File: config.mk
export PLATFORM = asap7
export DESIGN_NAME = mem_param
export DESIGN_NICKNAME = d
export VERILOG_FILES = /design/src/rtl/mem_pkg.sv /design/src/rtl/mem_clr_seq.sv /design/src/rtl/mem_param.sv
export SDC_FILE = /design/constraint.sdc
export NUM_CORES = 1
export LEC_CHECK = 0
export BUFFER_PORTS_ARGS = -buffer_cell BUFx2_ASAP7_75t_R
export CAP_MARGIN = 5
export CORE_ASPECT_RATIO = 1.5
export CORE_MARGIN = 2
export CORE_UTILIZATION = 30
export CORNER = TC
export CTS_BUF_LIST = BUFx16f_ASAP7_75t_R
export DETAILED_ROUTE_END_ITERATION = 6
export MAX_ROUTING_LAYER = M5
export PLACE_DENSITY = 0.57
export SLEW_MARGIN = 20
export SYNTH_ARGS = -nofsm -noshare
export SYNTH_HDL_FRONTEND = slang
export SYNTH_SLANG_ARGS = --single-unit
File: constraint.sdc
# times in ps, capacitances in fF
create_clock -name CLK -period 350 [get_ports CLK]
set_clock_uncertainty 10 [all_clocks]
set_input_delay 52.5 -clock CLK [delete_from_list [all_inputs] [get_ports CLK]]
set_output_delay 52.5 -clock CLK [all_outputs]
set_load 10 [all_outputs]
File: src/rtl/mem_pkg.sv
// Shared definitions for the mem_param scratch RAM: FSM encoding, default geometry
// and the parity helper used when MEM_PARITY_EN is defined.
package mem_pkg;

    typedef enum logic {
        ST_CLEAR = 1'b0,
        ST_READY = 1'b1
    } state_t;

    localparam int DEF_WIDTH = 8;
    localparam int DEF_DEPTH = 16;

    // Callers zero-extend their word to this width; zeros do not change parity.
    localparam int PAR_MAX_W = 1024;

    // Even parity bit: XOR of all data bits.
    function automatic logic parity(input logic [PAR_MAX_W-1:0] d);
        return ^d;
    endfunction

endpackage

File: src/rtl/mem_clr_seq.sv
// Clear sequencer for mem_param: walks clr_ptr over every word after RESET or on
// request and holds busy high for exactly DEPTH cycles.
module mem_clr_seq
    import mem_pkg::*;
#(
    parameter int DEPTH  = DEF_DEPTH,
    parameter int ADDR_W = $clog2(DEPTH)
) (
    input  logic              CLK,
    input  logic              RESET,
    input  logic              start,
    output logic              busy,
    output logic [ADDR_W-1:0] clr_ptr
);

    localparam logic [ADDR_W-1:0] LAST = ADDR_W'(DEPTH - 1);

    state_t state;

    // Sweep FSM: one word cleared per cycle, READY once the last word is written.
    always_ff @(posedge CLK) begin
        if (RESET) begin
            state   <= ST_CLEAR;
            clr_ptr <= '0;
            busy    <= 1'b1;
        end else begin
            case (state)
                ST_CLEAR: begin
                    if (clr_ptr == LAST) begin
                        state   <= ST_READY;
                        clr_ptr <= '0;
                        busy    <= 1'b0;
                    end else begin
                        clr_ptr <= clr_ptr + ADDR_W'(1);
                    end
                end
                ST_READY: begin
                    if (start) begin
                        state   <= ST_CLEAR;
                        clr_ptr <= '0;
                        busy    <= 1'b1;
                    end
                end
            endcase
        end
    end

endmodule

File: src/rtl/mem_param.sv
// mem_param: parametrised synchronous scratch RAM with hardware clear, registered
// read and out-of-range detection.
// Optional feature macro: MEM_PARITY_EN (per-word even parity, Par_flip / Par_err).
module mem_param
    import mem_pkg::*;
#(
    parameter int WIDTH  = DEF_WIDTH,
    parameter int DEPTH  = DEF_DEPTH,
    parameter int ADDR_W = $clog2(DEPTH)
) (
    input  logic              CLK,
    input  logic              RESET,
    input  logic [WIDTH-1:0]  Mem_in,
    input  logic [ADDR_W-1:0] Address,
    input  logic              WE,
    input  logic              load,
    input  logic              OE,
    input  logic              Clear,
`ifdef MEM_PARITY_EN
    input  logic              Par_flip,
    output logic              Par_err,
`endif
    output logic [WIDTH-1:0]  Mem_out,
    output logic              Rd_valid,
    output logic              Busy,
    output logic              Addr_err
);

`ifdef MEM_PARITY_EN
    localparam int STORE_W = WIDTH + 1;
`else
    localparam int STORE_W = WIDTH;
`endif

    localparam logic [ADDR_W:0] DEPTH_L = (ADDR_W + 1)'(DEPTH);

    logic [STORE_W-1:0] mem [DEPTH];
    logic [ADDR_W-1:0]  clr_ptr;
    logic               clr_req, wr_req, rd_req, addr_ok, wr_go;
    logic [ADDR_W-1:0]  rd_idx;
    logic [STORE_W-1:0] wr_word, rd_word;

    mem_clr_seq #(
        .DEPTH  (DEPTH),
        .ADDR_W (ADDR_W)
    ) u_clr_seq (
        .CLK     (CLK),
        .RESET   (RESET),
        .start   (clr_req),
        .busy    (Busy),
        .clr_ptr (clr_ptr)
    );

    assign addr_ok = {1'b0, Address} < DEPTH_L;
    assign wr_go   = wr_req & addr_ok;
    // Keep the array index in range even when the request is out of range.
    assign rd_idx  = addr_ok ? Address : '0;
    assign rd_word = mem[rd_idx];

`ifdef MEM_PARITY_EN
    assign wr_word = {parity(PAR_MAX_W'(Mem_in)) ^ Par_flip, Mem_in};
`else
    assign wr_word = Mem_in;
`endif

    // Request arbitration: Clear > write (WE|load) > read; nothing accepted while busy.
    always_comb begin
        clr_req = 1'b0;
        wr_req  = 1'b0;
        rd_req  = 1'b0;
        if (!Busy) begin
            if (Clear) begin
                clr_req = 1'b1;
            end else if (WE || load) begin
                wr_req = 1'b1;
            end else if (OE) begin
                rd_req = 1'b1;
            end
        end
    end

    // Array write port: clear sweep while busy, else accepted in-range writes.
    always_ff @(posedge CLK) begin
        if (!RESET) begin
            if (Busy) begin
                mem[clr_ptr] <= '0;
            end else if (wr_go) begin
                mem[Address] <= wr_word;
            end
        end
    end

    // Read register and one-cycle status strobes.
    always_ff @(posedge CLK) begin
        if (RESET) begin
            Mem_out  <= '0;
            Rd_valid <= 1'b0;
            Addr_err <= 1'b0;
`ifdef MEM_PARITY_EN
            Par_err  <= 1'b0;
`endif
        end else begin
            Rd_valid <= 1'b0;
            Addr_err <= 1'b0;
`ifdef MEM_PARITY_EN
            Par_err  <= 1'b0;
`endif
            if (wr_req && !addr_ok) begin
                Addr_err <= 1'b1;
            end
            if (rd_req) begin
                Rd_valid <= 1'b1;
                if (addr_ok) begin
                    Mem_out <= rd_word[WIDTH-1:0];
`ifdef MEM_PARITY_EN
                    Par_err <= rd_word[WIDTH] != parity(PAR_MAX_W'(rd_word[WIDTH-1:0]));
`endif
                end else begin
                    Mem_out  <= '0;
                    Addr_err <= 1'b1;
                end
            end
        end
    end

endmodule
# ---- Word-level counts from Yosys, hierarchy flattened
# Memories as Yosys holds them, arrays and structs flattened. A register that Yosys moved wholly into a read port is not among the register bits.
# Index checks and enable logic that the tools add are counted.
dict set report word_totals {
  ff_bits 7
  ramBits 128
  output_inout_bits 11
  elab_cells 42
  n_memories 1
}
# memory words word_bits read_ports rd_clocked_by_memory_dff wr line_no
set memory_table {}
lappend memory_table {mem 16 8 1 1 1 mem_param.sv:37} ;# logic [STORE_W-1:0] mem [DEPTH];
dict set report op_classes {
  n_addsub 1
  n_eq_ne 3
  n_mux 29
  bitwise 1
  reduce_logical 3
}
# op count
set ops {}
lappend ops {{$mux W1} 22}
lappend ops {{$mux W4} 3}
lappend ops {{$mux W8} 1}
lappend ops {{$pmux W4 S2} 1}
lappend ops {{$reduce_or A8 Y1} 1}
lappend ops {{$add A4 B1 Y4 const B} 1}
lappend ops {{$eq A4 B4 Y1 const B} 1}
lappend ops {{$pmux W1 S2} 2}
lappend ops {{$ne A2 B1 Y1 const B} 1}
lappend ops {{$ne A2 B2 Y1 const B} 1}
lappend ops {{$reduce_and A2 Y1} 1}
lappend ops {{$logic_or A1 B1 Y1} 1}
lappend ops {{$not A1 Y1} 1}

# ---- Longest topological paths before layout
# Gate-level depths: netlist of the first run.
dict set report depth {
  ltp_word 10
  ltp_mapped 8
}

# ---- Modules after synthesis
# Synthesis of the first run repeated with hierarchy kept, for this count alone.
dict set report hier_totals {
  hier_cells 779
  hier_area_um2 101.914
}
# module instances cells_each area_per_inst_um2
set modules_own_cells {}
lappend modules_own_cells {mem_param 1 748 98.094}
lappend modules_own_cells {mem_clr_seq 1 31 3.820}

# ---- Least setup slack after synthesis of the first run
# Ideal clock, no wire load.
dict set report synth_timing {
  kind {register -> register}
  startpoint {register u_clr_seq.busy}
  endpoint {register Mem_out[0], read port of mem}
  setup_ps 15.6
  arrival_time_ps 252.4
  slack_ps 72.0
  path_stages_with_launch 7
  path_buffers 0
  cell_sequence {DFFHQNx1 INVx2 OR5x2 INVx4 AND2x4 AND3x1 OR2x2}
}
dict set report synth_via {
  elab_chain_cells 1
}
# element line_no
set synth_rtl {}
lappend synth_rtl {{start, declared} mem_clr_seq.sv:12} ;# output logic busy,
lappend synth_rtl {{start signal, assigned} mem_clr_seq.sv:25} ;# busy <= 1'b1;
lappend synth_rtl {{start signal, assigned} mem_clr_seq.sv:32} ;# busy <= 1'b0;
lappend synth_rtl {{start signal, assigned} mem_clr_seq.sv:41} ;# busy <= 1'b1;
lappend synth_rtl {{$mux W1} mem_param.sv:71} ;# if (!Busy) begin
lappend synth_rtl {{end, declared} mem_param.sv:23} ;# output logic [WIDTH-1:0] Mem_out,
# No other way between the ends.
# A chain may end at the register's enable or synchronous reset.

# ---- Worst setup path in the final report of the first run
dict set report layout_timing {
  startpoint {register u_clr_seq.busy}
  endpoint {memory mem[14][6] in the netlist's numbering}
}
dict set report layout_via {
  elab_chain_cells 7
  elab_cells_between_ends 12
  cone_classes {mux (11); reduce/logical (1)}
}
# element line_no
set layout_rtl {}
lappend layout_rtl {{$mux W1} mem_param.sv:71}
lappend layout_rtl {{$mux W1} mem_param.sv:87} ;# end else if (wr_go) begin
lappend layout_rtl {{$mux W1} mem_param.sv:85} ;# if (Busy) begin
lappend layout_rtl {{$mux W1} mem_param.sv:84} ;# if (!RESET) begin
lappend layout_rtl {{$mux W1 (implied by the code)} mem_param.sv:88} ;# mem[Address] <= wr_word;
lappend layout_rtl {{$reduce_or A8 Y1 (no line)} n/a}
lappend layout_rtl {{$mux W8 (no line) (tied with other cells)} n/a}
lappend layout_rtl {{end, declared} mem_param.sv:37}
# Parallel ways exist; a longest one is shown, timed or not.

==> results by group, run 1 <==
Status
  • Status: finished, final reports clean

Critical path
  • Cell family with most CP delay: simple AND/OR/NAND/NOR gates
  • Crit path DAT: between 300 and 400 ps
  • Setup CP Type: reg2reg
  • Cells along the critical path: AND4x2 -> AO22x2 -> NOR2x1 -> AO21x2
  • Critical Path Stages: 4
  • Critical path startpoint category: flop
  • FF-to-FF path depth: 4
  • Slowest CP cell: AND4x2
  • Req. time, crit path: 392 ps
  • CP Max Fanout: 20
  • Max incr delay on CP: roughly 78 ps
  • WP buf/inv: 0
  • Crit. End Element: flop

Finish
  • Nets: between 700 and 800
  • Final Non-Filler Cells: 940
  • Fraction of layout cells with a size suffix above 1: between 20% and 30%
  • Most common cell after layout, fill and taps aside: AO21x1
  • Most frequent cells in the layout: 144 x AO21x1, 143 x DFFHQNx1, 125 x NOR2x1, 69 x AND2x2, 34 x INVx1
  • ANT cells: 0
  • Utilization after layout: 32.1%
  • Layout area overhead: 5.18%

Floorplan
  • Die span in y: roughly 27 um
  • Std cell rows: 83
  • Die Area: about 510 um2
  • Placeable Area: ~340 um2
  • Chip width: 19.1 um
  • IO Count: 29
  • Starting Density: between 30% and 40%

Synth
  • Synth Net Count: about 800
  • Post-synth ARST share: 0%
  • Ys Warns: 1
  • Synth area leader: DFFHQNx1
  • Register bit count reported by yosys: between 100 and 150
  • Share of the synthesized area in the top cell type: 40.5%
  • Syn avg cell area: 0.134 um2
  • Main area contributors after synthesis: DFFHQNx1 40%, AO21x1 12%, NOR2x1 11%, AND2x2 5.9%, BUFx12f 3.8%
  • Top FF cell, synth: DFFHQNx1
  • Synth unique cells: 36
  • Sequential-to-total area share from yosys stat: roughly two fifths
  • Synthesized area: 103 um2
  • Synth Instances: just under 800

Drt
  • Post-DRT Antenna Nets: 0
  • WL/cell: between 2 and 2.5 um
  • Pre-antenna DRT Iters: 4
  • Post-route DRC: 0
  • Final WL: 2110 um
  • Drt via density: about 6.7
  • Violation count after the first detailed-route iteration: roughly 160
  • Total number of vias: about 6300

STA
  • Hold Vio Cnt, Final: 0
  • Final setup fails: 0
  • RSZ-0062 raised after global routing: no
  • Max-slew violations: 0
  • Setup tns final: 0 ps
  • Final cycle utilization of the critical path: around 83%
  • Min cycle time layout: ~300 ps
  • Worst-margin pin slew: 116 ps
  • Hold WS: between 15 and 20 ps
  • Rel. slew slack: a little under two thirds
  • Fmax: 3420 MHz

Clock network
  • Clock tree buffer depth: 2
  • Post-cts repair resize count: 0
  • Setup Buffers After CTS: 0
  • CTS tree: built
  • Clock Latency Late Sink: a little over 60 ps
  • H-tree depth: 4
  • CTS clk-pin slew, worst paths: approximately 11 ps
  • Cts bufs inserted: 17
  • Root Buffer: BUFx16f
  • CTS Sinks: approximately 140
  • Hold Buf Count CTS: 1

GRT
  • First-pass GRT wire length: 3160 um
  • M4 usage: under 10%
  • Total congestion overflow: 0
  • Global Route M3 Usage: between 10% and 20%
  • Number of global-route vias before repair: 5613
  • Largest net degree at the start of global routing: between 40 and 50
  • M2 Usage GRT: around 11%
  • Total GRT Usage: 6.54%
  • GRT busiest layer: M2

Min path
  • Hold Path Class: in2reg
  • Hold Path Stages: 3

Place
  • Dpl cells: 909
  • Post-DP HPWL: about 1400 um
  • RePlAce Congestion: roughly 0.6
  • I/O Buffers: 27

Job
  • MaxCap Viol Count: 0

Pwr
  • Max IR drop VDD: about 0.0046 V
  • Pwr dens: ~13000 mW/mm2
  • Leak: ~100 nW
==> flip-flops by register name, indices dropped and copies added, names as in the netlist <==
| signal | cells |
|---|---|
| u_clr_seq.state | 1 |
| Rd_valid | 1 |
| u_clr_seq.clr_ptr | 4 |
| Mem_out | 8 |
| u_clr_seq.busy | 1 |
| mem | 128 |
==> worst register-to-register path, delay by kind of cell (launching register included) <==
family | cells | stage delay (ps)
AOI/OAI and AO/OA | 2 | 98
DFF | 1 | 71
and+or+nand+nor | 2 | 104
==> cell usage after synthesis (2+ instances only) <==
| master | count |
|---|---|
| AO32x1 | 5 |
| AO221x1 | 14 |
| BUFx12f | 15 |
| AND4x1 | 10 |
| BUFx3 | 7 |
| AOI21x1 | 2 |
| OR3x2 | 4 |
| INVx1 | 31 |
| NOR2x1 | 125 |
| OR2x2 | 3 |
| NAND2x1 | 29 |
| AND2x2 | 69 |
| INVx2 | 4 |
| OR3x1 | 7 |
| AO21x2 | 28 |
| OAI22x1 | 4 |
| DFFHQNx1 | 143 |
| AO21x1 | 144 |
| OAI21x1 | 4 |
| BUFx4f | 4 |
| OA21x2 | 20 |
| AO22x2 | 10 |
| BUFx6f | 21 |
| BUFx2 | 20 |
| AND3x1 | 13 |
| AOI22x1 | 11 |
| OA211x2 | 15 |
==> final cells by class <==
type	instances	area, um2
fillers	1584	229
multi-input cells	524	50.1
flip-flops and latches	143	41.7
clock buffers	19	6.09
well taps	166	4.84
repair buffers	40	3.32
inverters	36	1.68
clock inverters	11	0.612
tie cells	1	0.0437
==> metal layers <==
metal  up-vias  wire, um
M1        2590         -
M2        3425       885
M3         232      1050
M4          28       119
M5           0        49
M6           0         0
M7           -         0
==> through the flow <==
stage,total power [W],area (um2),setup WS [ps]
detailed placement,0.000832,102,40.8
global route,0.00144,108,47.4
finish,0.00141,108,57.9
floorplan,0.000822,103,72.0
global placement,0.000831,102,42.1
CTS,0.00142,108,57.3
==> path summary, 6_finish.rpt <==
path | from | end | slack [ps]
setup reg to reg | u_clr_seq.busy$_SDFFE_PP1P_ | mem[14][6]$_DFFE_PP_ | 58
hold reg to reg | mem[7][2]$_DFFE_PP_ | mem[7][2]$_DFFE_PP_ | 55
hold / removal | RESET | u_clr_seq.state$_SDFF_PP0_ | 18
setup / recovery | u_clr_seq.busy$_SDFFE_PP1P_ | mem[14][6]$_DFFE_PP_ | 58
==> cell families (layout without fill, tap and decap cells) <==
group | count (synthesis) | count (layout) | share of synthesized area, %
xor+xnor | 1 | 1 | 0.156
compound gates | 258 | 258 | 25.6
other cells | 1 | 1 | 0.0424
simple gates | 265 | 265 | 22.9
buf+inv | 103 | 106 | 10.9
flops | 143 | 143 | 40.5
==> power by group <==
group / leakage, nW / total, W / internal [W] / switching, W
clock: 10.2 / 0.000587 / 0.000376 / 0.000211
sequential: 31.1 / 0.000632 / 0.000593 / 0.0000395
combinational: 60.7 / 0.000189 / 0.000113 / 0.0000759
(Power assumes the default switching activity.)
==> run 2, diff against run 1 <==
--- a/config.mk
+++ b/config.mk
@@ -14,7 +14,7 @@
 export CTS_BUF_LIST = BUFx16f_ASAP7_75t_R
 export DETAILED_ROUTE_END_ITERATION = 6
 export MAX_ROUTING_LAYER = M5
-export PLACE_DENSITY = 0.57
+export PLACE_DENSITY = 0.58
 export SLEW_MARGIN = 20
 export SYNTH_ARGS = -nofsm -noshare
 export SYNTH_HDL_FRONTEND = slang
==> constraint.sdc (replaced) <==
# times in ps, capacitances in fF
create_clock -name CLK -period 260 [get_ports CLK]
set_clock_uncertainty 10 [all_clocks]
set_input_delay 39 -clock CLK [delete_from_list [all_inputs] [get_ports CLK]]
set_output_delay 39 -clock CLK [all_outputs]
set_load 10 [all_outputs]
==> run 2 against run 1 <==
  * The run now ends with setup timing unresolved
  * Largest cell class unchanged
  * Critical path depth rose by 2
  * Final area rose by 9.2%
  * Sequential power rose by 35%
  * Worst setup slack got worse by 68 ps
==> results by group, run 2 (synthesis results as in run 1) <==
Place
  • I/O Buffers: 27 (unchanged)
  • RePlAce Congestion: 0.590 (-1.2%)
  • Post-DP HPWL: 1620 um (+15%)

Clock network
  • Root Buffer: BUFx16f
  • Clock Latency Late Sink: 63 ps (about the same)
  • CTS Sinks: 143 (unchanged)
  • Clock tree buffer depth: 2 (unchanged)
  • CTS clk-pin slew, worst paths: 12 ps (about the same)
  • Cts bufs inserted: 17 (unchanged)
  • H-tree depth: 4 (unchanged)
  • CTS tree: built

STA
  • Hold Vio Cnt, Final: 0 (unchanged)
  • Worst-margin pin slew: 64.4 ps (-51.4 ps)
  • Final setup margin: -9.98 ps (-67.9 ps)
  • Min cycle time layout: 270 ps (-22.1 ps)
  • Setup tns final: -46.7 ps (-46.7 ps)
  • Max-slew violations: 0 (unchanged)
  • Final setup fails: 18 (+18)
  • Rel. slew slack: 79.9% (+16 points)
  • Final cycle utilization of the critical path: 104% (+20 points)
  • RSZ-0062 raised after global routing: yes
  • Fmax: 3700 MHz (+8.2%)

Critical path
  • Crit path to: Mem_out[0]$_SDFFE_PP0P_
  • Critical path startpoint category: flop
  • Slowest CP cell: DFFHQNx1
  • Crit. End Element: flop
  • R2R Path Start: u_clr_seq.busy$_SDFFE_PP1P_
  • CP Max Fanout: 5 (-75%)
  • FF-to-FF path depth: 6 (+2)
  • R2r setup slk: -10 ps (-68 ps)
  • Req. time, crit path: 294 ps (-98 ps)
  • Setup CP Type: reg2reg
  • Max incr delay on CP: 71 ps (-7 ps)
  • Reg-to-reg endpoint: Mem_out[0]$_SDFFE_PP0P_
  • Critical path startpoint: u_clr_seq.busy$_SDFFE_PP1P_
  • Crit path DAT: 304 ps (-30 ps)
  • Cells along the critical path: INVx3 -> OR5x2 -> BUFx6f -> AO221x1 -> OAI22x1 -> OR2x2

Finish
  • Most common cell after layout, fill and taps aside: AO21x1
  • Nets: 852 (+9.1%)
  • Reg with most FFs: mem
  • Max reg flops: 128 (unchanged)
  • Largest regs: mem (128), Mem_out (8), u_clr_seq.clr_ptr (4)
  • Fill cells: 1559 (-1.6%)
  • FF/Latch Area: 41.7 um2 (unchanged)
  • Fraction of layout cells with a size suffix above 1: 37.4% (+8.2 points)
  • Most frequent cells in the layout: 144 x AO21x1, 143 x DFFHQNx1, 115 x NOR2x1, 64 x AND2x2, 41 x BUFx6f
  • Area of the multi-input gates: 51.2 um2 (+2.2%)
  • ANT cells: 0 (unchanged)
  • Layout area overhead: 14.8%

Pwr
  • Max IR drop VDD: 0.00552 V (+20%)
  • Final Power: 0.00192 W (+36%)
  • Leak: 124 nW (+21%)
  • Pwr dens: 16200 mW/mm2 (+25%)

Drt
  • Post-route DRC: 0 (unchanged)
  • Wire length on M3: 1180 um (+12%)
  • M4 routed WL: 123 um (+3.4%)
  • Pre-antenna DRT Iters: 4 (unchanged)
  • Final WL: 2250 um (+7.1%)
  • Violation count after the first detailed-route iteration: 201 (+27%)
  • WL/cell: 2.23 um (-0.54%)
  • M2 WL: 914 um (+3.3%)
  • Post-DRT Antenna Nets: 0 (unchanged)
  • Drt via density: 6.49 (-2.7%)
  • Total number of vias: 6571 (+4.7%)

Min path
  • Hold Path Stages: 3 (unchanged)
  • Hold Path Class: in2reg

Status
  • Status: complete, but fails checks
  • Failing checks: setup timing

GRT
  • Total GRT Usage: 6.89% (+0.35 points)
  • First-pass GRT wire length: 3350 um (+6.1%)
  • Total congestion overflow: 0 (unchanged)
  • Number of global-route vias before repair: 6037 (+7.6%)
  • Largest net degree at the start of global routing: 34 (-23%)

Floorplan
  • Chip width: 19.1 um (unchanged)
  • IO Count: 29 (unchanged)
  • Die Area: 511 um2 (unchanged)
  • Placeable Area: 338 um2 (unchanged)
  • Std cell rows: 83 (unchanged)
  • Die span in y: 26.7 um (unchanged)
  • Starting Density: 30.5% (unchanged)

Job
  • MaxCap Viol Count: 0 (unchanged)
-- run 2: changes by cell type in the layout (fill, tap and decap cells not counted), sizes merged --
cell / previous run / this run
INV: 47 / 49
BUF: 59 / 129
-- run 2: worst min-delay path by stage --
| stage | endpoint | start |
|---|---|---|
| global placement | mem[7][6]$_DFFE_PP_ | mem[7][6]$_DFFE_PP_ |
| detailed placement | mem[7][6]$_DFFE_PP_ | mem[7][6]$_DFFE_PP_ |
| CTS | u_clr_seq.state$_SDFF_PP0_ | Clear |
| floorplan | u_clr_seq.state$_SDFF_PP0_ | RESET |
| global route | u_clr_seq.state$_SDFF_PP0_ | Clear |
| finish | u_clr_seq.state$_SDFF_PP0_ | Clear |
-- run 2: per-layer routing --
layer  track usage (%)  vias to the layer above  part of all wire [%]
M4                1.58                       20                   5.5
M1                   -                     2733                     -
M2                11.3                     3622                    41
M6                   -                        0                     0
M3                11.3                      196                    52
M5                1.38                        0                   1.5
M7                   -                        -                     0
-- run 2: report_power, final --
| group | total [W] | switching (W) | internal, W |
|---|---|---|---|
| Combinational | 0.000278 | 0.000109 | 0.000170 |
| Sequential | 0.000854 | 0.0000559 | 0.000798 |
| Clock | 0.000785 | 0.000297 | 0.000488 |
| Total | 0.00192 | 0.000462 | 0.00145 |
-- run 2: critical path, delay by kind of cell (launching register included) --
kind                   cells  cell delay, ps
and+or+nand+nor            2              83
DFF                        1              71
AOI/OAI and AO/OA          2              47
buffers and inverters      2              38
-- run 2: per-stage QoR --
| stage | util, % | instance area [um2] | instances | hold slack, ps | setup slack [ps] |
|---|---|---|---|---|---|
| finish | 35.0 | 118 | 1012 | 5.74 | -9.98 |
| global route | 35.0 | 118 | 1012 | 3.69 | -13.2 |
| CTS | 34.5 | 116 | 1007 | 1.67 | -7.76 |
| detailed placement | 32.5 | 110 | 975 | 54.4 | -14.6 |
| global placement | 32.5 | 110 | 975 | 54.7 | -13.4 |
| floorplan | - | 103 | 771 | 23.7 | -11.5 |
-- run 2: layout make-up --
cell class                      count  area share, %
Clock inverter                     13          0.752
Inverter                           36           1.43
Sequential cell                   143           35.2
Tie cell                            1         0.0370
Tap cell                          166           4.09
Multi-Input combinational cell    524           43.3
Timing Repair Buffer              111           10.3
Clock buffer                       18           4.88
-- run 2: repair_timing --
action,4_1_cts,5_1_grt
resized for setup,2,30
hold buffers,1,0
pin swaps,1,8
setup buffers,0,0
cloned,0,5
endpoints found under the setup margin,10,72
endpoints found under the hold margin,1,0
